This design was run with a modified .lib file in place of the original IHP SG13G2 PDK's. Gate delays, capacitances and power were changed (see the excerpt below), so these are not the results of the original IHP SG13G2. The PDK's .lef, .gds and wire RC files are unchanged.

==> config.mk <==
export PLATFORM = ihp-sg13g2
export DESIGN_NAME = pc_sequencer
export DESIGN_NICKNAME = d
export VERILOG_FILES = /design/src/rtl/pc_seq_pkg.sv /design/src/rtl/sat_counter.sv /design/src/rtl/pc_sequencer.sv
export SDC_FILE = /design/constraint.sdc
export NUM_CORES = 1
export LEC_CHECK = 0
export BUFFER_PORTS_ARGS = -buffer_cell sg13g2_buf_4
export CAP_MARGIN = 0
export CELL_PAD_IN_SITES_DETAIL_PLACEMENT = 0
export CELL_PAD_IN_SITES_GLOBAL_PLACEMENT = 1
export CORE_MARGIN = 17
export CORE_UTILIZATION = 41
export CTS_CLUSTER_DIAMETER = 60
export DETAILED_ROUTE_END_ITERATION = 8
export LIB_FILES = /design/modified/sg13g2_stdcell_typ_1p20V_25C.lib
export PLACE_DENSITY_LB_ADDON = 0.1
export SYNTH_ARGS = -nofsm -noshare
export SYNTH_HDL_FRONTEND = slang
export SYNTH_SLANG_ARGS = --single-unit
==> constraint.sdc <==
create_clock -name clk -period 1.17 [get_ports clk]
set_input_delay 0.0585 -clock clk [delete_from_list [all_inputs] [get_ports clk]]
set_output_delay 0.0585 -clock clk [all_outputs]
set_load 0.05 [all_outputs]
==> src/rtl/pc_seq_pkg.sv <==
// Shared types and defaults for the fetch-stage PC sequencer and its jump-target LUT.
package pc_seq_pkg;
  typedef enum logic [1:0] {IDLE, RUN, HALT} pc_state_t;

  localparam int DEF_D       = 12;
  localparam int DEF_HALT_PC = 511;
  localparam int DEF_CW      = 16;
endpackage

==> src/rtl/sat_counter.sv <==
// Up-counter that sticks at all-ones; synchronous clear wins over increment.
module sat_counter #(
  parameter int W = 16
) (
  input  logic         clk,
  input  logic         rst_n,
  input  logic         clr,
  input  logic         en,
  output logic [W-1:0] cnt
);
  logic [W-1:0] cnt_q;

  always_ff @(posedge clk or negedge rst_n) begin
    if (!rst_n)                  cnt_q <= '0;
    else if (clr)                cnt_q <= '0;
    else if (en && cnt_q != '1)  cnt_q <= cnt_q + W'(1);
  end

  assign cnt = cnt_q;
endmodule

==> src/rtl/pc_sequencer.sv <==
// Fetch-stage PC sequencer: start/stall/jump/branch handling, halt detection and
// retired-instruction accounting. All outputs are registered.
module pc_sequencer
  import pc_seq_pkg::*;
#(
  parameter int             D       = DEF_D,
  parameter logic [D-1:0]   HALT_PC = D'(DEF_HALT_PC),
  parameter int             CW      = DEF_CW
) (
  input  logic          clk,
  input  logic          rst_n,
  input  logic          start,
  input  logic          stall,
  input  logic          jump_en,
  input  logic          branch_en,
  input  logic          branch_cond,
  input  logic [D-1:0]  target,
  output logic [D-1:0]  prog_ctr,
  output logic          taken,
  output logic          running,
  output logic          done,
  output logic [CW-1:0] instr_cnt
);
  pc_state_t    state_q;
  logic [D-1:0] pc_q, pc_inc;
  logic         taken_q, running_q, done_q;
  logic         redirect, cnt_clr, cnt_en;

  assign pc_inc   = pc_q + D'(1);
  assign redirect = jump_en | (branch_en & branch_cond);
  // Every non-stalled RUN cycle retires one instruction, including the halting one.
  assign cnt_en   = (state_q == RUN) & ~stall;
  assign cnt_clr  = start & (state_q != RUN);

  sat_counter #(.W(CW)) u_instr_cnt (
    .clk   (clk),
    .rst_n (rst_n),
    .clr   (cnt_clr),
    .en    (cnt_en),
    .cnt   (instr_cnt)
  );

  always_ff @(posedge clk or negedge rst_n) begin
    if (!rst_n) begin
      state_q   <= IDLE;
      pc_q      <= '0;
      taken_q   <= 1'b0;
      running_q <= 1'b0;
      done_q    <= 1'b0;
    end else begin
      taken_q <= 1'b0;
      case (state_q)
        IDLE, HALT: if (start) begin
          state_q   <= RUN;
          pc_q      <= '0;
          running_q <= 1'b1;
          done_q    <= 1'b0;
        end
        RUN: if (!stall) begin
          if (redirect && target == HALT_PC) begin
            // Halting is not a fetch redirect, so no flush pulse.
            pc_q      <= HALT_PC;
            state_q   <= HALT;
            running_q <= 1'b0;
            done_q    <= 1'b1;
          end else if (redirect) begin
            pc_q    <= target;
            taken_q <= 1'b1;
          end else begin
            pc_q <= pc_inc;
            if (pc_inc == HALT_PC) begin
              state_q   <= HALT;
              running_q <= 1'b0;
              done_q    <= 1'b1;
            end
          end
        end
        default: begin
          state_q   <= IDLE;
          running_q <= 1'b0;
          done_q    <= 1'b0;
        end
      endcase
    end
  end

  assign prog_ctr = pc_q;
  assign taken    = taken_q;
  assign running  = running_q;
  assign done     = done_q;
endmodule

==> ihp-sg13g2_excerpts/config.mk <==
# Some lines of ihp-sg13g2/config.mk
# The design's config.mk overrides what is set with ?=.
export DONT_USE_CELLS += \
sg13g2_lgcp_1 \
sg13g2_sighold \
sg13g2_slgcp_1 \
sg13g2_dfrbp_2
export CORE_MARGIN ?= 17.5
export PLACE_DENSITY ?= 0.65
export MIN_ROUTING_LAYER    ?= Metal2
export MAX_ROUTING_LAYER    ?= Metal5
==> ihp-sg13g2_excerpts/tech.lef <==
# Some lines of ihp-sg13g2/lef/sg13g2_tech.lef
LAYER Metal2
  TYPE ROUTING ;
  DIRECTION VERTICAL ;
  PITCH 0.48 ;
  WIDTH 0.20 ;
END Metal2
LAYER Metal3
  TYPE ROUTING ;
  DIRECTION HORIZONTAL ;
  PITCH 0.42 ;
  WIDTH 0.20 ;
END Metal3
LAYER Metal4
  TYPE ROUTING ;
  DIRECTION VERTICAL ;
  PITCH 0.48 ;
  WIDTH 0.20 ;
END Metal4
LAYER Metal5
  TYPE ROUTING ;
  DIRECTION HORIZONTAL ;
  PITCH 0.42 ;
  WIDTH 0.20 ;
END Metal5
# Some lines of ihp-sg13g2/lef/sg13g2_stdcell.lef
SITE CoreSite
  CLASS CORE ;
  SIZE 0.48 BY 3.78 ;
END CoreSite
==> ihp-sg13g2_excerpts/setRC.tcl <==
# Some lines of ihp-sg13g2/setRC.tcl
# Resistance in kohm and capacitance in pF, per um of wire. Final timing uses extracted values instead.
set_layer_rc -layer Metal2 -resistance 2.53519E-03 -capacitance 1.69121E-04
set_layer_rc -layer Metal3 -resistance 1.54329E-03 -capacitance 1.82832E-04
set_layer_rc -layer Metal4 -resistance 6.31424E-04 -capacitance 1.66454E-04
set_layer_rc -layer Metal5 -resistance 6.84051E-04 -capacitance 8.57431E-05
set_wire_rc -signal -resistance 2.07259E-03 -capacitance 1.73072E-04
set_wire_rc -clock -resistance 2.48603E-03 -capacitance 1.44812E-04
==> ihp-sg13g2_excerpts/modified/cells.lib <==
/* Modified .lib (not the original IHP SG13G2 values) */
/* Excerpt of the modified library that the flow read. Cells: for some kinds of gate, the type with
   the most instances after synthesis (run 1). Some cells of the worst setup path after layout (run
   1) are included. Delay tables are given for some arcs of that path, cut to the rows and columns
   near its slews and loads. Of an arc's conditions, only those that set its delay on the path are
   kept. Further tables are examples, with their first few index points only. Everything else is
   left out. */
/* /design/modified/sg13g2_stdcell_typ_1p20V_25C.lib (modified) */
library (sg13g2_stdcell_typ_1p20V_25C) {
  delay_model : table_lookup;
  capacitive_load_unit (1,pf);
  leakage_power_unit : "1pW";
  time_unit : "1ns";
  voltage_unit : "1V";
  nom_voltage : 1.2;
  power_lut_template (POWER_7x7ds1) {
    variable_1 : input_transition_time;
    variable_2 : total_output_net_capacitance;
  }
  lu_table_template (TIMING_DELAY_7x7ds1) {
    variable_1 : input_net_transition;
    variable_2 : total_output_net_capacitance;
  }
  power_lut_template (passive_POWER_7x1ds1) {
    variable_1 : input_transition_time;
  }
  cell (sg13g2_a22oi_1) {
    area : 10.8486;
    cell_leakage_power : 120.813;
    pin (Y) {
      direction : "output";
      function : "!((A1*A2)+(B1*B2))";
      max_capacitance : 0.3;
      timing () {
        related_pin : "A1";
        timing_sense : negative_unate;
        timing_type : combinational;
        cell_rise (TIMING_DELAY_7x7ds1) {
          index_1 ("0.0186, 0.0966, 0.174");
          index_2 ("0.001, 0.0234");
          values ( \
            "0.0448825, 0.154006", \
            "0.0680832, 0.18165", \
            "0.0818799, 0.204661" \
          );
        }
      }
    }
    pin (A1) {
      direction : "input";
      capacitance : 0.00232771;
    }
    pin (A2) {
      direction : "input";
      capacitance : 0.00232177;
    }
    pin (B1) {
      direction : "input";
      capacitance : 0.0022784;
    }
    pin (B2) {
      direction : "input";
      capacitance : 0.00226154;
    }
  }
  cell (sg13g2_and2_1) {
    area : 9.072;
    cell_leakage_power : 137.61;
    pin (X) {
      direction : "output";
      function : "(A*B)";
      max_capacitance : 0.3;
      timing () {
        related_pin : "B";
        timing_sense : positive_unate;
        timing_type : combinational;
        cell_rise (TIMING_DELAY_7x7ds1) {
          index_1 ("0.0186, 0.0966");
          index_2 ("0.001, 0.0234, 0.039");
          values ( \
            "0.0609434, 0.120148, 0.157635", \
            "0.0875325, 0.147416, 0.184952" \
          );
        }
      }
    }
    pin (A) {
      direction : "input";
      capacitance : 0.00190692;
    }
    pin (B) {
      direction : "input";
      capacitance : 0.00190209;
    }
  }
  cell (sg13g2_buf_1) {
    area : 7.2576;
    cell_leakage_power : 92.6663;
    pin (X) {
      direction : "output";
      function : "A";
      max_capacitance : 0.3;
      timing () {
        related_pin : "A";
        timing_sense : positive_unate;
        timing_type : combinational;
        cell_rise (TIMING_DELAY_7x7ds1) {
          index_1 ("0.0966, 0.174");
          index_2 ("0.0234, 0.039, 0.0648");
          values ( \
            "0.140274, 0.181302, 0.248809", \
            "0.160532, 0.201482, 0.269102" \
          );
        }
      }
    }
    pin (A) {
      direction : "input";
      capacitance : 0.00172018;
    }
  }
  cell (sg13g2_dfrbpq_1) {
    area : 48.9888;
    cell_leakage_power : 699.407;
    pin (Q) {
      direction : "output";
      function : "IQ";
      max_capacitance : 0.3;
    }
    pin (CLK) {
      direction : "input";
      capacitance : 0.00279738;
      internal_power () {
        rise_power (passive_POWER_7x1ds1) {
          index_1 ("0.0186, 0.0966");
          values ( \
            "0.0183377, 0.0176964" \
          );
        }
      }
    }
    pin (D) {
      direction : "input";
      capacitance : 0.00143382;
    }
    pin (RESET_B) {
      direction : "input";
      capacitance : 0.00513753;
    }
    ff (IQ,IQN) {
      clear : "RESET_B'";
      clocked_on : "CLK";
      next_state : "D";
    }
  }
  cell (sg13g2_dfrbpq_2) {
    area : 50.8032;
    pin (Q) {
      direction : "output";
      function : "IQ";
      max_capacitance : 0.6;
      timing () {
        related_pin : "CLK";
        timing_sense : non_unate;
        timing_type : rising_edge;
        cell_rise (TIMING_DELAY_7x7ds1) {
          index_1 ("0.0186, 0.0966, 0.174");
          index_2 ("0.001, 0.0468");
          values ( \
            "0.152406, 0.217713", \
            "0.186575, 0.251874", \
            "0.209951, 0.275235" \
          );
        }
      }
    }
    pin (CLK) {
      direction : "input";
      capacitance : 0.00280685;
    }
    pin (D) {
      direction : "input";
      capacitance : 0.00143751;
    }
    pin (RESET_B) {
      direction : "input";
      capacitance : 0.00518203;
    }
    ff (IQ,IQN) {
      clear : "RESET_B'";
      clocked_on : "CLK";
      next_state : "D";
    }
  }
  cell (sg13g2_inv_1) {
    area : 5.4432;
    cell_leakage_power : 47.8824;
    pin (Y) {
      direction : "output";
      function : "!(A)";
      max_capacitance : 0.3;
      timing () {
        related_pin : "A";
        timing_sense : negative_unate;
        timing_type : combinational;
        cell_rise (TIMING_DELAY_7x7ds1) {
          index_1 ("0.0186, 0.0966");
          index_2 ("0.001, 0.0234, 0.039");
          values ( \
            "0.0191252, 0.0789541, 0.119167", \
            "0.0370451, 0.118462, 0.160278" \
          );
        }
      }
    }
    pin (A) {
      direction : "input";
      capacitance : 0.00286745;
    }
  }
  cell (sg13g2_mux2_1) {
    area : 18.144;
    cell_leakage_power : 325.167;
    pin (X) {
      direction : "output";
      function : "(!S*A0)+(S*A1)";
      max_capacitance : 0.3;
      timing () {
        related_pin : "A0";
        timing_sense : positive_unate;
        timing_type : combinational;
        cell_rise (TIMING_DELAY_7x7ds1) {
          index_1 ("0.0186, 0.0966, 0.174");
          index_2 ("0.001, 0.0234, 0.039");
          values ( \
            "0.0474351, 0.0898365, 0.116489", \
            "0.068758, 0.111359, 0.138069", \
            "0.083268, 0.126405, 0.153201" \
          );
        }
      }
    }
    pin (A0) {
      direction : "input";
      capacitance : 0.00241908;
    }
    pin (A1) {
      direction : "input";
      capacitance : 0.00250961;
    }
    pin (S) {
      direction : "input";
      capacitance : 0.00439377;
    }
  }
  cell (sg13g2_nand2_1) {
    area : 7.2576;
    cell_leakage_power : 86.9328;
    pin (Y) {
      direction : "output";
      function : "!(A*B)";
      max_capacitance : 0.3;
    }
    pin (A) {
      direction : "input";
      capacitance : 0.00277049;
    }
    pin (B) {
      direction : "input";
      capacitance : 0.002859;
    }
  }
  cell (sg13g2_nand3_1) {
    area : 9.072;
    pin (Y) {
      direction : "output";
      function : "!(A*B*C)";
      max_capacitance : 0.3;
      timing () {
        related_pin : "C";
        timing_sense : negative_unate;
        timing_type : combinational;
        cell_fall (TIMING_DELAY_7x7ds1) {
          index_1 ("0.0186, 0.0966");
          index_2 ("0.001, 0.0234, 0.039");
          values ( \
            "0.0491499, 0.165561, 0.245481", \
            "0.0712879, 0.192436, 0.272784" \
          );
        }
      }
    }
    pin (A) {
      direction : "input";
      capacitance : 0.00276458;
    }
    pin (B) {
      direction : "input";
      capacitance : 0.00288911;
    }
    pin (C) {
      direction : "input";
      capacitance : 0.00286;
    }
  }
  cell (sg13g2_nor2_1) {
    area : 7.2576;
    cell_leakage_power : 63.8511;
    pin (Y) {
      direction : "output";
      function : "!(A+B)";
      max_capacitance : 0.3;
      internal_power () {
        related_pin : "B";
        rise_power (POWER_7x7ds1) {
          index_1 ("0.0186, 0.0966");
          index_2 ("0.001, 0.0234");
          values ( \
            "0.00298437, 0.00354257", \
            "0.00287292, 0.00320416" \
          );
        }
      }
    }
    pin (A) {
      direction : "input";
      capacitance : 0.00212848;
    }
    pin (B) {
      direction : "input";
      capacitance : 0.00204334;
    }
  }
  cell (sg13g2_nor3_1) {
    area : 9.072;
    pin (Y) {
      direction : "output";
      function : "!(A+B+C)";
      max_capacitance : 0.3;
      timing () {
        related_pin : "A";
        timing_sense : negative_unate;
        timing_type : combinational;
        cell_rise (TIMING_DELAY_7x7ds1) {
          index_1 ("0.0966, 0.174, 0.3294, 0.6408");
          index_2 ("0.001, 0.0234, 0.039");
          values ( \
            "0.119738, 0.354491, 0.514744", \
            "0.137909, 0.379879, 0.540382", \
            "0.162196, 0.425903, 0.589163", \
            "0.190573, 0.502997, 0.678234" \
          );
        }
      }
    }
    pin (A) {
      direction : "input";
      capacitance : 0.00210769;
    }
    pin (B) {
      direction : "input";
      capacitance : 0.00211558;
    }
    pin (C) {
      direction : "input";
      capacitance : 0.00202913;
    }
  }
  cell (sg13g2_o21ai_1) {
    area : 9.072;
    cell_leakage_power : 97.5128;
    pin (Y) {
      direction : "output";
      function : "!((A1+A2)*B1)";
      max_capacitance : 0.3;
      timing () {
        related_pin : "B1";
        timing_sense : negative_unate;
        timing_type : combinational;
        when : "(!A1 * A2)";
        cell_rise (TIMING_DELAY_7x7ds1) {
          index_1 ("0.0186, 0.0966, 0.174");
          index_2 ("0.001, 0.0234");
          values ( \
            "0.0233281, 0.0924381", \
            "0.0444929, 0.131058", \
            "0.0556359, 0.163271" \
          );
        }
      }
      internal_power () {
        related_pin : "B1";
        rise_power (POWER_7x7ds1) {
          index_1 ("0.0186, 0.0966");
          index_2 ("0.001, 0.0234");
          values ( \
            "0.00210589, 0.0027445", \
            "0.00191518, 0.002451" \
          );
        }
      }
    }
    pin (A1) {
      direction : "input";
      capacitance : 0.00236009;
    }
    pin (A2) {
      direction : "input";
      capacitance : 0.00233842;
    }
    pin (B1) {
      direction : "input";
      capacitance : 0.00224674;
    }
  }
  cell (sg13g2_or3_1) {
    area : 12.7008;
    cell_leakage_power : 113.388;
    pin (X) {
      direction : "output";
      function : "(A+B+C)";
      max_capacitance : 0.3;
      timing () {
        related_pin : "A";
        timing_sense : positive_unate;
        timing_type : combinational;
        cell_rise (TIMING_DELAY_7x7ds1) {
          index_1 ("0.0186, 0.0966, 0.174");
          index_2 ("0.001, 0.0234");
          values ( \
            "0.0471262, 0.0965038", \
            "0.0769727, 0.126638", \
            "0.0972645, 0.147727" \
          );
        }
      }
    }
    pin (A) {
      direction : "input";
      capacitance : 0.0018419;
    }
    pin (B) {
      direction : "input";
      capacitance : 0.00179462;
    }
    pin (C) {
      direction : "input";
      capacitance : 0.00170619;
    }
  }
  cell (sg13g2_xnor2_1) {
    area : 14.5152;
    cell_leakage_power : 149.971;
    pin (Y) {
      direction : "output";
      function : "!(A^B)";
      max_capacitance : 0.3;
      timing () {
        related_pin : "A";
        timing_sense : non_unate;
        timing_type : combinational;
        cell_rise (TIMING_DELAY_7x7ds1) {
          index_1 ("0.0186, 0.0966, 0.174");
          index_2 ("0.001, 0.0234, 0.039");
          values ( \
            "0.0402531, 0.137947, 0.204497", \
            "0.060634, 0.161751, 0.22857", \
            "0.0732949, 0.182312, 0.249708" \
          );
        }
      }
    }
    pin (A) {
      direction : "input";
      capacitance : 0.00444121;
    }
    pin (B) {
      direction : "input";
      capacitance : 0.00401976;
    }
  }
}
The following results are with the modified .lib, not the original.
## Use of the excerpt's cells after synthesis (run 1)

Instances and area:

| library cell | number | total area (um2) |
|---|---|---|
| dfrbpq_1 | 31 | 1,518.7 |
| o21ai_1 | 30 | 272.2 |
| nor2_1 | 30 | 217.7 |
| nand2_1 | 16 | 116.1 |
| nand3_1 | 14 | 127.0 |
| inv_1 | 13 | 70.8 |
| a22oi_1 | 12 | 130.2 |
| nor3_1 | 8 | 72.6 |
| buf_1 | 7 | 50.8 |
| xnor2_1 | 6 | 87.1 |
| and2_1 | 5 | 45.4 |
| or3_1 | 3 | 38.1 |
| mux2_1 | 2 | 36.3 |
| other types (14) | 45 | 499.0 |
| total | 222 | 3,281.8 |

## Worst setup path after layout (run 1), arc by arc

Loads are pin plus wire capacitance. Wire resistance can move a delay away from a plain table lookup.

- Path type: flip-flop to flip-flop
- Launch clock arrival: 0.1968 ns

Arc by arc:

| library cell | pins | transitions | input wire delay (ns) | input transition (ns) | load (pF) | arc delay (ns) | output arrival (ns) |
|---|---|---|---|---|---|---|---|
| dfrbpq_2 | CLK->Q | rise->rise | 0.0000 | 0.0337 | 0.0298 | 0.1997 | 0.3964 |
| nand4_1 | D->Y | rise->fall | 0.0006 | 0.0651 | 0.0171 | 0.1959 | 0.5930 |
| nor3_1 | A->Y | fall->rise | 0.0002 | 0.1857 | 0.0028 | 0.1597 | 0.7529 |
| buf_1 | A->X | rise->rise | 0.0000 | 0.1044 | 0.0236 | 0.1425 | 0.8954 |
| and2_1 | B->X | rise->rise | 0.0004 | 0.0964 | 0.0148 | 0.1242 | 1.0201 |
| nand3_1 | C->Y | rise->fall | 0.0002 | 0.0618 | 0.0030 | 0.0720 | 1.0923 |
| o21ai_1 | B1->Y | fall->rise | 0.0000 | 0.0546 | 0.0023 | 0.0376 | 1.1299 |

- Arrival time: 1.1299 ns
- Required time: 1.2545 ns
- Setup slack: 0.1246 ns

The following results are with the modified .lib, not the original.
==> flow_metrics.env, run 1 <==
export IMPL_clock_skew_final_ps=6.128
export IMPL_layout_nets=317
export IMPL_firstDrtPassIters=4
export IMPL_die_x_um=123.5
export IMPL_cts_num_sinks=31
export IMPL_die_y_um=123.5
export IMPL_rsz0062_at_grt="no"
export IMPL_setup_violations=0
export IMPL_cp_top_family="simple AND/OR/NAND/NOR gates"
export IMPL_place_hpwl_um=5819
export IMPL_endpoint="u_instr_cnt.cnt[11]$_DFFE_PN0P_"
export IMPL_worstReg2RegStart="u_instr_cnt.cnt[3]$_DFFE_PN0P_"
export IMPL_rr_endpoint="u_instr_cnt.cnt[11]$_DFFE_PN0P_"
export IMPL_clk_pin_slew_ps=30
export IMPL_crit_path_start_kind="flop"
export IMPL_viasPerCell=5.944
export IMPL_clock_latency_ps=200
export IMPL_p_per_area_mw_per_mm2=1094
export IMPL_leakage_nw=205.3
export IMPL_synth_seq_area_share_pct=46.28
export IMPL_max_stage_delay_ps=200
export IMPL_worstMarginPinSlew_ps=256.0
export IMPL_avgRoutedWirePerCell_um=24.10
export IMPL_timing_hold_ws_ps=20.52
export IMPL_status="completed"
export IMPL_rrSetupSlack_ps=120
export IMPL_path_max_fanout=7
export IMPL_period_needed_ps=1045
export IMPL_wirelength_um=7278
export IMPL_yosysWarnings=1
export IMPL_n_antenna_cell=0
export IMPL_cts_tree="built"
export IMPL_postSynthAreaPerCell_sq_um=14.78
export IMPL_ios=50
export IMPL_crit_buf_inv=1
export IMPL_metal4WireLength_um=109
export IMPL_grt_total_usage_pct=6.943
export IMPL_grt_antenna_before_repair=0
export IMPL_cts_buffers=9
export IMPL_grt_pass1_wl_um=11670
export IMPL_critPathCaptureType="flop"
export IMPL_min_path_type="input port to flop"
export IMPL_fmax_mhz=956.5
export IMPL_overflow=0
export IMPL_vias=1795
export IMPL_syn_inst=222
export IMPL_drtAntennaViolNets=0
export IMPL_syn_cell_area_sq_mm=0.003282
export IMPL_die_area_sq_mm=0.01525
export IMPL_wl_metal2_um=3982
export IMPL_nWellTaps=0
export IMPL_start_util_pct=42.51
export IMPL_area_growth_syn_to_layout_pct=31.34
export IMPL_gp_congestion=0.5067
export IMPL_final_cell_mix="59 x buf_4, 30 x nor2_1, 30 x o21ai_1, 28 x buf_1, 26 x dfrbpq_1"
export IMPL_slew_headroom_pct=89.79
export IMPL_synth_seq_cells=31
export IMPL_final_common_cell="buf_4"
export IMPL_cp_data_required_time_ps=1250
export IMPL_grt_max_degree=9
export IMPL_arrival_ps=1130
export IMPL_drc=0
export IMPL_core_area_sq_mm=0.007720
export IMPL_irDropWorstVdd_v=0.007712
export IMPL_grt_pass1_vias=1847
export IMPL_clockBufferDepth=2
export IMPL_ys_types=27
export IMPL_reg2regPathDepth=6
export IMPL_drt_iter0_markers=134
export IMPL_ctsHtreeMaxLevel=3
export IMPL_finalHoldViolations=0
export IMPL_startpoint="u_instr_cnt.cnt[3]$_DFFE_PN0P_"
export IMPL_port_buffers=49
export IMPL_rows=23
export IMPL_period_share_pct=89.35
export IMPL_crit_chain="nand4_1 -> nor3_1 -> buf_1 -> and2_1 -> nand3_1 -> o21ai_1"
export IMPL_drive_above_1_share_pct=23.18
export IMPL_fin_tns_setup_ps=0
export IMPL_synth_nets=241
export IMPL_critPathSlowestCell="dfrbpq_2"
export IMPL_wl_metal3_um=3187
export IMPL_cts_root_buf="buf_4"
export IMPL_drv_fanout=0
export IMPL_slew_viol_final=0
export IMPL_cap_viol_max_count=0
export IMPL_power_mw=4.715
export IMPL_cp_num_cells=6
export IMPL_crit_type="flop to flop"
[logic make-up (layout without fill, tap and decap cells)]
group	count (synthesis)	after routing	share of synthesized area, %
XOR/XNOR	8	8	3.538
buffers and inverters	21	101	3.981
AO/OA/AOI/OAI	57	57	17.07
multiplexers	2	2	1.106
flip-flops	31	31	46.28
AND/OR/NAND/NOR	103	103	28.03
[what timing repair did]
item,in CTS,in global routing
setup buffers,0,2
endpoints found under the setup margin,0,4
hold buffers,0,0
hold endpoints to repair,0,0
gates resized for setup,0,1
[synth_stat cells]
library cell,instances,area (sq um)
nor2b_1,3,27.22
or2_1,3,27.22
nand2_1,16,116.1
a21o_1,6,76.20
nor4_2,1,21.77
inv_1,13,70.76
nor4_1,4,43.55
nand3b_1,2,25.40
nand2b_2,1,14.52
xnor2_1,6,87.09
or3_2,1,14.52
and2_1,5,45.36
buf_1,7,50.80
or3_1,3,38.10
nor2_1,30,217.7
or2_2,1,10.89
a21oi_1,9,81.65
nor3_1,8,72.58
mux2_1,2,36.29
nand3_1,14,127.0
dfrbpq_1,31,1519
nand4_1,10,108.9
nand2b_1,1,9.072
buf_2,1,9.072
a22oi_1,12,130.2
o21ai_1,30,272.2
xor2_1,2,29.03
[per-layer routing]
layer | part of all wire [%] | vias up | global-route usage [%]
Metal1 | - | 968 | -
Metal2 | 55 | 805 | 18.23
Metal5 | 0 | - | 0
Metal3 | 44 | 22 | 10.54
Metal4 | 1.5 | 0 | 0
[stage by stage]
step	util, %	instance area (sq um)	setup WS [ps]	instances
final	55.84	4311	124.6	302
after global routing	55.84	4311	1.445	302
after CTS	55.51	4286	105.5	300
after detailed placement	53.16	4104	130.6	285
after global placement	53.16	4104	133.1	285
after floorplan	-	3291	12.59	222
[power breakdown]
group          internal, mW  total [mW]  switching [mW]
clock                 0.435       0.707           0.271
sequential             2.84        2.98           0.141
combinational         0.474        1.03           0.557
total                  3.75        4.71           0.969
[worst reg2reg max path: stages, from the launching register on]
cell and delay (ps):
dfrbpq_2 200, nand4_1 200, nor3_1 160, buf_1 140, and2_1 120, nand3_1 70
o21ai_1 40
[registers in the layout, indices dropped and copies added (netlist names)]
signal and flops:
prog_ctr 12, state_q 2, taken 1, u_instr_cnt.cnt 16
[area by class of cell]
type | count | area, sq um
Timing Repair Buffer | 73 | 887.2
Fill cell | 453 | 3409
Clock buffer | 15 | 181.4
Inverter | 13 | 70.76
Sequential cell | 31 | 1528
Multi-Input combinational cell | 170 | 1644
[worst min-delay path by stage]
| stage | to | slack [ps] | cells after the start | from |
|---|---|---|---|---|
| global placement | prog_ctr[10]$_DFFE_PN0P_ | 230 | 3 | target[10] |
| floorplan | prog_ctr[0]$_DFFE_PN0P_ | 150 | 0 | rst_n |
| CTS | prog_ctr[10]$_DFFE_PN0P_ | 20 | 3 | target[10] |
| global route | prog_ctr[10]$_DFFE_PN0P_ | 10 | 3 | target[10] |
| finish | prog_ctr[10]$_DFFE_PN0P_ | 20 | 3 | target[10] |
| detailed placement | prog_ctr[10]$_DFFE_PN0P_ | 230 | 3 | target[10] |
Note: power is estimated with default switching activity, not from simulation.
==> run 2, diff against run 1 <==
--- a/config.mk
+++ b/config.mk
@@ -10,7 +10,7 @@
 export CELL_PAD_IN_SITES_DETAIL_PLACEMENT = 0
 export CELL_PAD_IN_SITES_GLOBAL_PLACEMENT = 1
 export CORE_MARGIN = 17
-export CORE_UTILIZATION = 41
+export CORE_UTILIZATION = 37
 export CTS_CLUSTER_DIAMETER = 60
 export DETAILED_ROUTE_END_ITERATION = 8
 export LIB_FILES = /design/modified/sg13g2_stdcell_typ_1p20V_25C.lib
==> constraint.sdc (replaced) <==
create_clock -name clk -period 0.93 [get_ports clk]
set_input_delay 0.0465 -clock clk [delete_from_list [all_inputs] [get_ports clk]]
set_output_delay 0.0465 -clock clk [all_outputs]
set_load 0.05 [all_outputs]
The following results are with the modified .lib, not the original.
==> run 2 against run 1 <==
Highest routed layer unchanged. Setup slack got worse by 140 ps. Clock-buffer cell count shrank 2. Design area rose by 10%. Die area grew 7.8%. Core utilization rose by 0.23 points. Maximum frequency grew 11%. First-iteration DRC count decreased by 34%. The run now ends with setup timing unresolved. Clock skew fell by 3.1 ps. Critical path depth up 1. Combinational power increased by 52%. Critical path type unchanged. Register-to-register slack worse by 140 ps. Via count up 8.4%.
==> flow_metrics.env, run 2 (synthesized netlist as in run 1, its figures left out) <==
export IMPL_cp_data_required_time_ps=1020
export IMPL_ctsHtreeMaxLevel=3
export IMPL_fin_area_sq_mm=0.004761
export IMPL_port_buffers=49
export IMPL_violations="setup timing"
export IMPL_place_hpwl_um=6186
export IMPL_fillers=497
export IMPL_path_max_fanout=6
export IMPL_clk_pin_slew_ps=40
export IMPL_drtAntennaViolNets=0
export IMPL_drt_iter0_markers=89
export IMPL_place_area_sq_mm=0.004407
export IMPL_fin_tns_setup_ps=-42.54
export IMPL_overflow=0
export IMPL_finalHoldViolations=0
export IMPL_viasPerCell=5.671
export IMPL_min_path_type="input port to flop"
export IMPL_grt_pass1_wl_um=12010
export IMPL_cts_num_sinks=31
export IMPL_wirelength_um=7766
export IMPL_highest_layer="Metal4"
export IMPL_power_mw=6.104
export IMPL_p_per_area_mw_per_mm2=1282
export IMPL_timing_hold_ws_ps=21.09
export IMPL_n_antenna_cell=0
export IMPL_ios=50
export IMPL_largest_register_ffs=16
export IMPL_slew_viol_final=0
export IMPL_rsz0062_at_grt="yes"
export IMPL_die_x_um=128.2
export IMPL_final_util_pct=56.07
export IMPL_setup_violations=7
export IMPL_crit_path_start_kind="flop"
export IMPL_gp_congestion=0.5148
export IMPL_final_cell_mix="60 x buf_4, 57 x buf_1, 30 x o21ai_1, 26 x dfrbpq_2, 24 x nor2_1"
export IMPL_drc=0
export IMPL_cts_buffers=9
export IMPL_arrival_ps=1030
export IMPL_start_util_pct=38.65
export IMPL_crit_type="flop to flop"
export IMPL_status="complete, but fails checks"
export IMPL_irDropWorstVdd_v=0.01451
export IMPL_period_share_pct=101.2
export IMPL_drive_above_1_share_pct=33.24
export IMPL_die_area_sq_mm=0.01643
export IMPL_firstDrtPassIters=4
export IMPL_clock_latency_ps=200
export IMPL_post_place_cells=319
export IMPL_core_area_sq_mm=0.008491
export IMPL_grt_total_usage_pct=6.728
export IMPL_die_y_um=128.2
export IMPL_wl_metal3_um=3227
export IMPL_cap_viol_max_count=0
export IMPL_grt_pass1_vias=1983
export IMPL_cts_tree="built"
export IMPL_final_common_cell="buf_4"
export IMPL_cts_root_buf="buf_4"
export IMPL_grt_antenna_before_repair=0
export IMPL_vias=1945
export IMPL_drv_fanout=0
export IMPL_avgRoutedWirePerCell_um=22.64
export IMPL_rows=24
export IMPL_wl_metal2_um=4456
export IMPL_clock_skew_final_ps=3.044
export IMPL_clockBufferDepth=2
export IMPL_critPathCaptureType="flop"
export IMPL_fmax_mhz=1063
export IMPL_worstMarginPinSlew_ps=255.2
export IMPL_layout_nets=360
export IMPL_grt_max_degree=9
export IMPL_finalWorstSetupSlack_ps=-11.18
export IMPL_pre_cts_slack_ps=-79.61
export IMPL_cts_hold_buf=0
export IMPL_fin_cells=343
export IMPL_period_needed_ps=941.2
export IMPL_metal4WireLength_um=83
export IMPL_leakage_nw=226.8
export IMPL_nWellTaps=0
export IMPL_area_growth_syn_to_layout_pct=45.05
export IMPL_slew_headroom_pct=89.82
==> run 2: path summary, 6_finish.rpt <==
check	start	to	slack, ps	depth (start not counted)
setup / recovery	u_instr_cnt.cnt[1]$_DFFE_PN0P_	u_instr_cnt.cnt[1]$_DFFE_PN0P_	-10	7
hold / removal	target[10]	prog_ctr[10]$_DFFE_PN0P_	20	3
setup reg to reg	u_instr_cnt.cnt[1]$_DFFE_PN0P_	u_instr_cnt.cnt[1]$_DFFE_PN0P_	-10	7
hold reg to reg	prog_ctr[5]$_DFFE_PN0P_	prog_ctr[5]$_DFFE_PN0P_	270	2
max in group asynchronous	rst_n	u_instr_cnt.cnt[9]$_DFFE_PN0P_	620	2
min in group asynchronous	rst_n	prog_ctr[10]$_DFFE_PN0P_	30	1
==> run 2: cell type report <==
type | count | area [sq um] | area share, %
Inverter | 13 | 70.76 | 1.486
Timing Repair Buffer | 116 | 1256 | 26.37
Sequential cell | 31 | 1566 | 32.89
Multi-Input combinational cell | 170 | 1702 | 35.75
Clock buffer | 13 | 166.9 | 3.506
==> run 2: worst max-delay path, stage by stage, from the launching register on <==
cell and delay (ps):
dfrbpq_2 170, nand4_1 80, buf_2 90, nor4_2 160, buf_2 130, o21ai_1 70, o21ai_1 40, a21o_1 90
==> run 2: repair_timing <==
action | in CTS | in global routing
hold endpoints to repair | 0 | 0
setup endpoints to repair | 23 | 28
setup buffers | 4 | 7
pin swaps | 5 | 12
resized for setup | 3 | 18
==> run 2: report_power, final <==
| part | total [mW] | switching (mW) | internal, mW |
|---|---|---|---|
| sequential | 3.70 | 0.0853 | 3.62 |
| clock | 0.835 | 0.317 | 0.518 |
| combinational | 1.57 | 0.841 | 0.726 |
==> run 2: routing by layer <==
metal / track usage (%) / vias to the layer above
Metal1: - / 1058
Metal2: 17.69 / 857
Metal3: 10.13 / 30
Metal4: 0 / 0
Metal5: 0 / -
==> run 3, diff against run 2 <==
--- a/config.mk
+++ b/config.mk
@@ -5,6 +5,7 @@
 export SDC_FILE = /design/constraint.sdc
 export NUM_CORES = 1
 export LEC_CHECK = 0
+export ABC_AREA = 1
 export BUFFER_PORTS_ARGS = -buffer_cell sg13g2_buf_4
 export CAP_MARGIN = 0
 export CELL_PAD_IN_SITES_DETAIL_PLACEMENT = 0
@@ -14,7 +15,8 @@
 export CTS_CLUSTER_DIAMETER = 60
 export DETAILED_ROUTE_END_ITERATION = 8
 export LIB_FILES = /design/modified/sg13g2_stdcell_typ_1p20V_25C.lib
-export PLACE_DENSITY_LB_ADDON = 0.1
+export PLACE_DENSITY = 0.87
+export SKIP_CTS_REPAIR_TIMING = 1
 export SYNTH_ARGS = -nofsm -noshare
 export SYNTH_HDL_FRONTEND = slang
 export SYNTH_SLANG_ARGS = --single-unit
The following results are with the modified .lib, not the original.
==> run 3 against run 2 <==
The flow still finishes with violations (setup timing). Critical path depth is 5 higher. Total power rose by 21%. Wire length up 1.5%. Die area barely moved. Global-route usage shrank 0.16 points. Clock power is 4.8% higher. Sequential cell count did not move. Core utilization increased by 4.1 points. Synthesized cell count increased by 2.3%. Setup slack got worse by 410 ps. First-iteration DRC count increased by 21%. Register-to-register slack worse by 410 ps.
==> flow_metrics.env, run 3 <==
export IMPL_status="complete, but fails checks"
export IMPL_violations="setup timing"
export IMPL_ys_types=25
export IMPL_fin_cells=389
export IMPL_largest_register_ffs=16
export IMPL_cp_top_family="simple AND/OR/NAND/NOR gates"
export IMPL_yosysWarnings=1
export IMPL_synth_seq_area_share_pct=46.32
export IMPL_fillers=461
export IMPL_final_common_cell="buf_1"
export IMPL_clkPwrFrac_pct=11.9
export IMPL_ctsHtreeMaxLevel=3
export IMPL_period_share_pct=145.6
export IMPL_drv_fanout=0
export IMPL_die_x_um=128.1
export IMPL_slew_viol_final=0
export IMPL_cts_root_buf="buf_4"
export IMPL_nWellTaps=0
export IMPL_seqCellArea_sq_mm=0.001540
export IMPL_final_cell_mix="98 x buf_1, 59 x buf_4, 37 x nand3_1, 21 x inv_1, 20 x nand2_1"
export IMPL_period_needed_ps=1354
export IMPL_critPathSlowestCell="dfrbpq_2"
export IMPL_place_area_sq_mm=0.004636
export IMPL_arrival_ps=1440
export IMPL_post_place_cells=358
export IMPL_min_path_type="input port to asynchronous set/reset pin"
export IMPL_crit_type="flop to flop"
export IMPL_clock_latency_ps=190
export IMPL_synth_most_common_cell="nand3_1"
export IMPL_grt_pass1_vias=1996
export IMPL_ys_top_cells_by_area="dfrbpq_1 46%, nand3_1 10%, nand2_1 7.1%"
export IMPL_wirelength_um=7879
export IMPL_synth_seq_cells=31
export IMPL_postSynthAreaPerCell_sq_um=14.44
export IMPL_die_area_sq_mm=0.01642
export IMPL_cap_viol_max_count=0
export IMPL_n_antenna_cell=0
export IMPL_grt_antenna_before_repair=0
export IMPL_core_area_sq_mm=0.008491
export IMPL_drive_above_1_share_pct=30.08
export IMPL_seqPwrFrac_pct=53.1
export IMPL_path_max_fanout=5
export IMPL_syn_inst=227
export IMPL_clk_pin_slew_ps=30
export IMPL_cts_buffers=9
export IMPL_internal_power_mw=5.635
export IMPL_fmax_mhz=738.5
export IMPL_syn_cell_area_sq_mm=0.003279
export IMPL_irDropWorstVdd_v=0.01964
export IMPL_max_stage_delay_ps=170
export IMPL_grt_pass1_wl_um=12000
export IMPL_finalWorstSetupSlack_ps=-424.1
export IMPL_sw_frac_of_total_pct=23.60
export IMPL_drtAntennaViolNets=0
export IMPL_clockBufferDepth=2
export IMPL_grt_total_usage_pct=6.565
export IMPL_cp_num_cells=12
export IMPL_fin_area_sq_mm=0.005111
export IMPL_overflow=0
export IMPL_rows=24
export IMPL_fin_tns_setup_ps=-7728
export IMPL_leakage_nw=214.9
export IMPL_power_mw=7.376
export IMPL_cp_data_required_time_ps=1010
export IMPL_reg2regPathDepth=12
export IMPL_port_buffers=49
export IMPL_synthFlopType="dfrbpq_1"
export IMPL_critPathCaptureType="flop"
export IMPL_grt_max_degree=9
export IMPL_die_y_um=128.1
export IMPL_cts_tree="built"
export IMPL_viasPerCell=5.231
export IMPL_p_switching_mw=1.740
export IMPL_firstDrtPassIters=4
export IMPL_slew_headroom_pct=91.44
export IMPL_startpoint="u_instr_cnt.cnt[2]$_DFFE_PN0P_"
export IMPL_gp_congestion=0.4957
export IMPL_synth_nets=246
export IMPL_drc=0
export IMPL_start_util_pct=38.61
export IMPL_yosys_top_cells_count="37 x nand3_1, 32 x nand2_1, 31 x dfrbpq_1"
export IMPL_layout_nets=403
export IMPL_worstReg2RegStart="u_instr_cnt.cnt[2]$_DFFE_PN0P_"
export IMPL_ios=50
export IMPL_avgRoutedWirePerCell_um=20.25
export IMPL_crit_path_start_kind="flop"
export IMPL_vias=2035
export IMPL_rsz0062_at_grt="yes"
export IMPL_place_hpwl_um=6253
export IMPL_setup_violations=24
export IMPL_synth_top_area_share_pct=46.32
export IMPL_clock_skew_final_ps=5.374
export IMPL_crit_top_cell="nand4_1"
export IMPL_crit_chain="nand3_1 -> nor3_2 -> nand4_1 -> nor2b_2 -> nand4_1 -> nor2b_2 -> nand4_1 -> buf_2 -> nand2_2 -> buf_8 -> nand3_1 -> nand2_1"
export IMPL_worstMarginPinSlew_ps=214.7
export IMPL_cts_num_sinks=31
export IMPL_area_growth_syn_to_layout_pct=55.89
export IMPL_synth_top_area_cell="dfrbpq_1"
export IMPL_final_util_pct=60.19
export IMPL_drt_iter0_markers=108
export IMPL_p_comb_share_pct=35.0
export IMPL_p_per_area_mw_per_mm2=1443
export IMPL_multi_input_area_sq_mm=0.001626
export IMPL_crit_buf_inv=2
export IMPL_finalHoldViolations=0
-- run 3: cell count changes in the layout (fill, tap and decap cells not counted), sizes merged, moves of 4 or more --
cell / change
or2: -4
nor2: -19
a22oi: -12
a21oi: +8
inv: +13
or3: -4
nand2: +17
o21ai: -11
nand3: +23
xor2: +4
buf: +41
-- run 3: routing by layer --
metal / global-route usage [%] / routed length (um)
Metal4: 0 / 84
Metal3: 9.816 / 3123
Metal2: 17.34 / 4671
Metal5: 0 / 0
-- run 3: kinds of logic after synthesis --
logic type / synth area share (%)
compound gates: 11.95
xor+xnor: 5.313
buf+inv: 7.305
flops: 46.32
simple gates: 29.11
-- run 3: worst register-to-register path: cells and delay by family, from the launching register on --
| kind | cells | stage delay (ps) |
|---|---|---|
| simple gates | 10 | 880 |
| buf+inv | 2 | 190 |
| flops | 1 | 170 |
-- run 3: cell type report --
type,count,area share [%]
timing repair buffer,154,31.27
clock buffer,16,3.692
inverter,26,3.088
multi-input combinational,162,31.81
sequential,31,30.14
-- run 3: through the flow --
step,setup WS (ps),hold slack [ps]
after global routing,-563.8,33.80
after detailed placement,-428.1,244.0
after CTS,-446.6,43.43
after floorplan,-510.3,134.8
final,-424.1,46.25
after global placement,-339.0,242.8
-- run 3: path summary, 6_finish.rpt --
| kind | to | slack, ps |
|---|---|---|
| min in group clk | state_q[0]$_DFFE_PN0P_ | 80 |
| max | u_instr_cnt.cnt[5]$_DFFE_PN0P_ | -420 |
| min | u_instr_cnt.cnt[10]$_DFFE_PN0P_ | 50 |
| max reg2reg | u_instr_cnt.cnt[5]$_DFFE_PN0P_ | -420 |
| min reg2reg | u_instr_cnt.cnt[15]$_DFFE_PN0P_ | 280 |
| max in group asynchronous | u_instr_cnt.cnt[11]$_DFFE_PN0P_ | 620 |
-- run 3: power by group through the flow --
| stage | Sequential (mW) | Combinational, mW | Clock (mW) |
|---|---|---|---|
| floorplan | 4.53 | 0.739 | 0 |
| global placement | 3.94 | 2.24 | 0 |
| detailed placement | 3.95 | 2.26 | 0 |
| CTS | 3.91 | 2.28 | 0.889 |
| global route | 3.94 | 2.77 | 0.955 |
| finish | 3.92 | 2.58 | 0.875 |
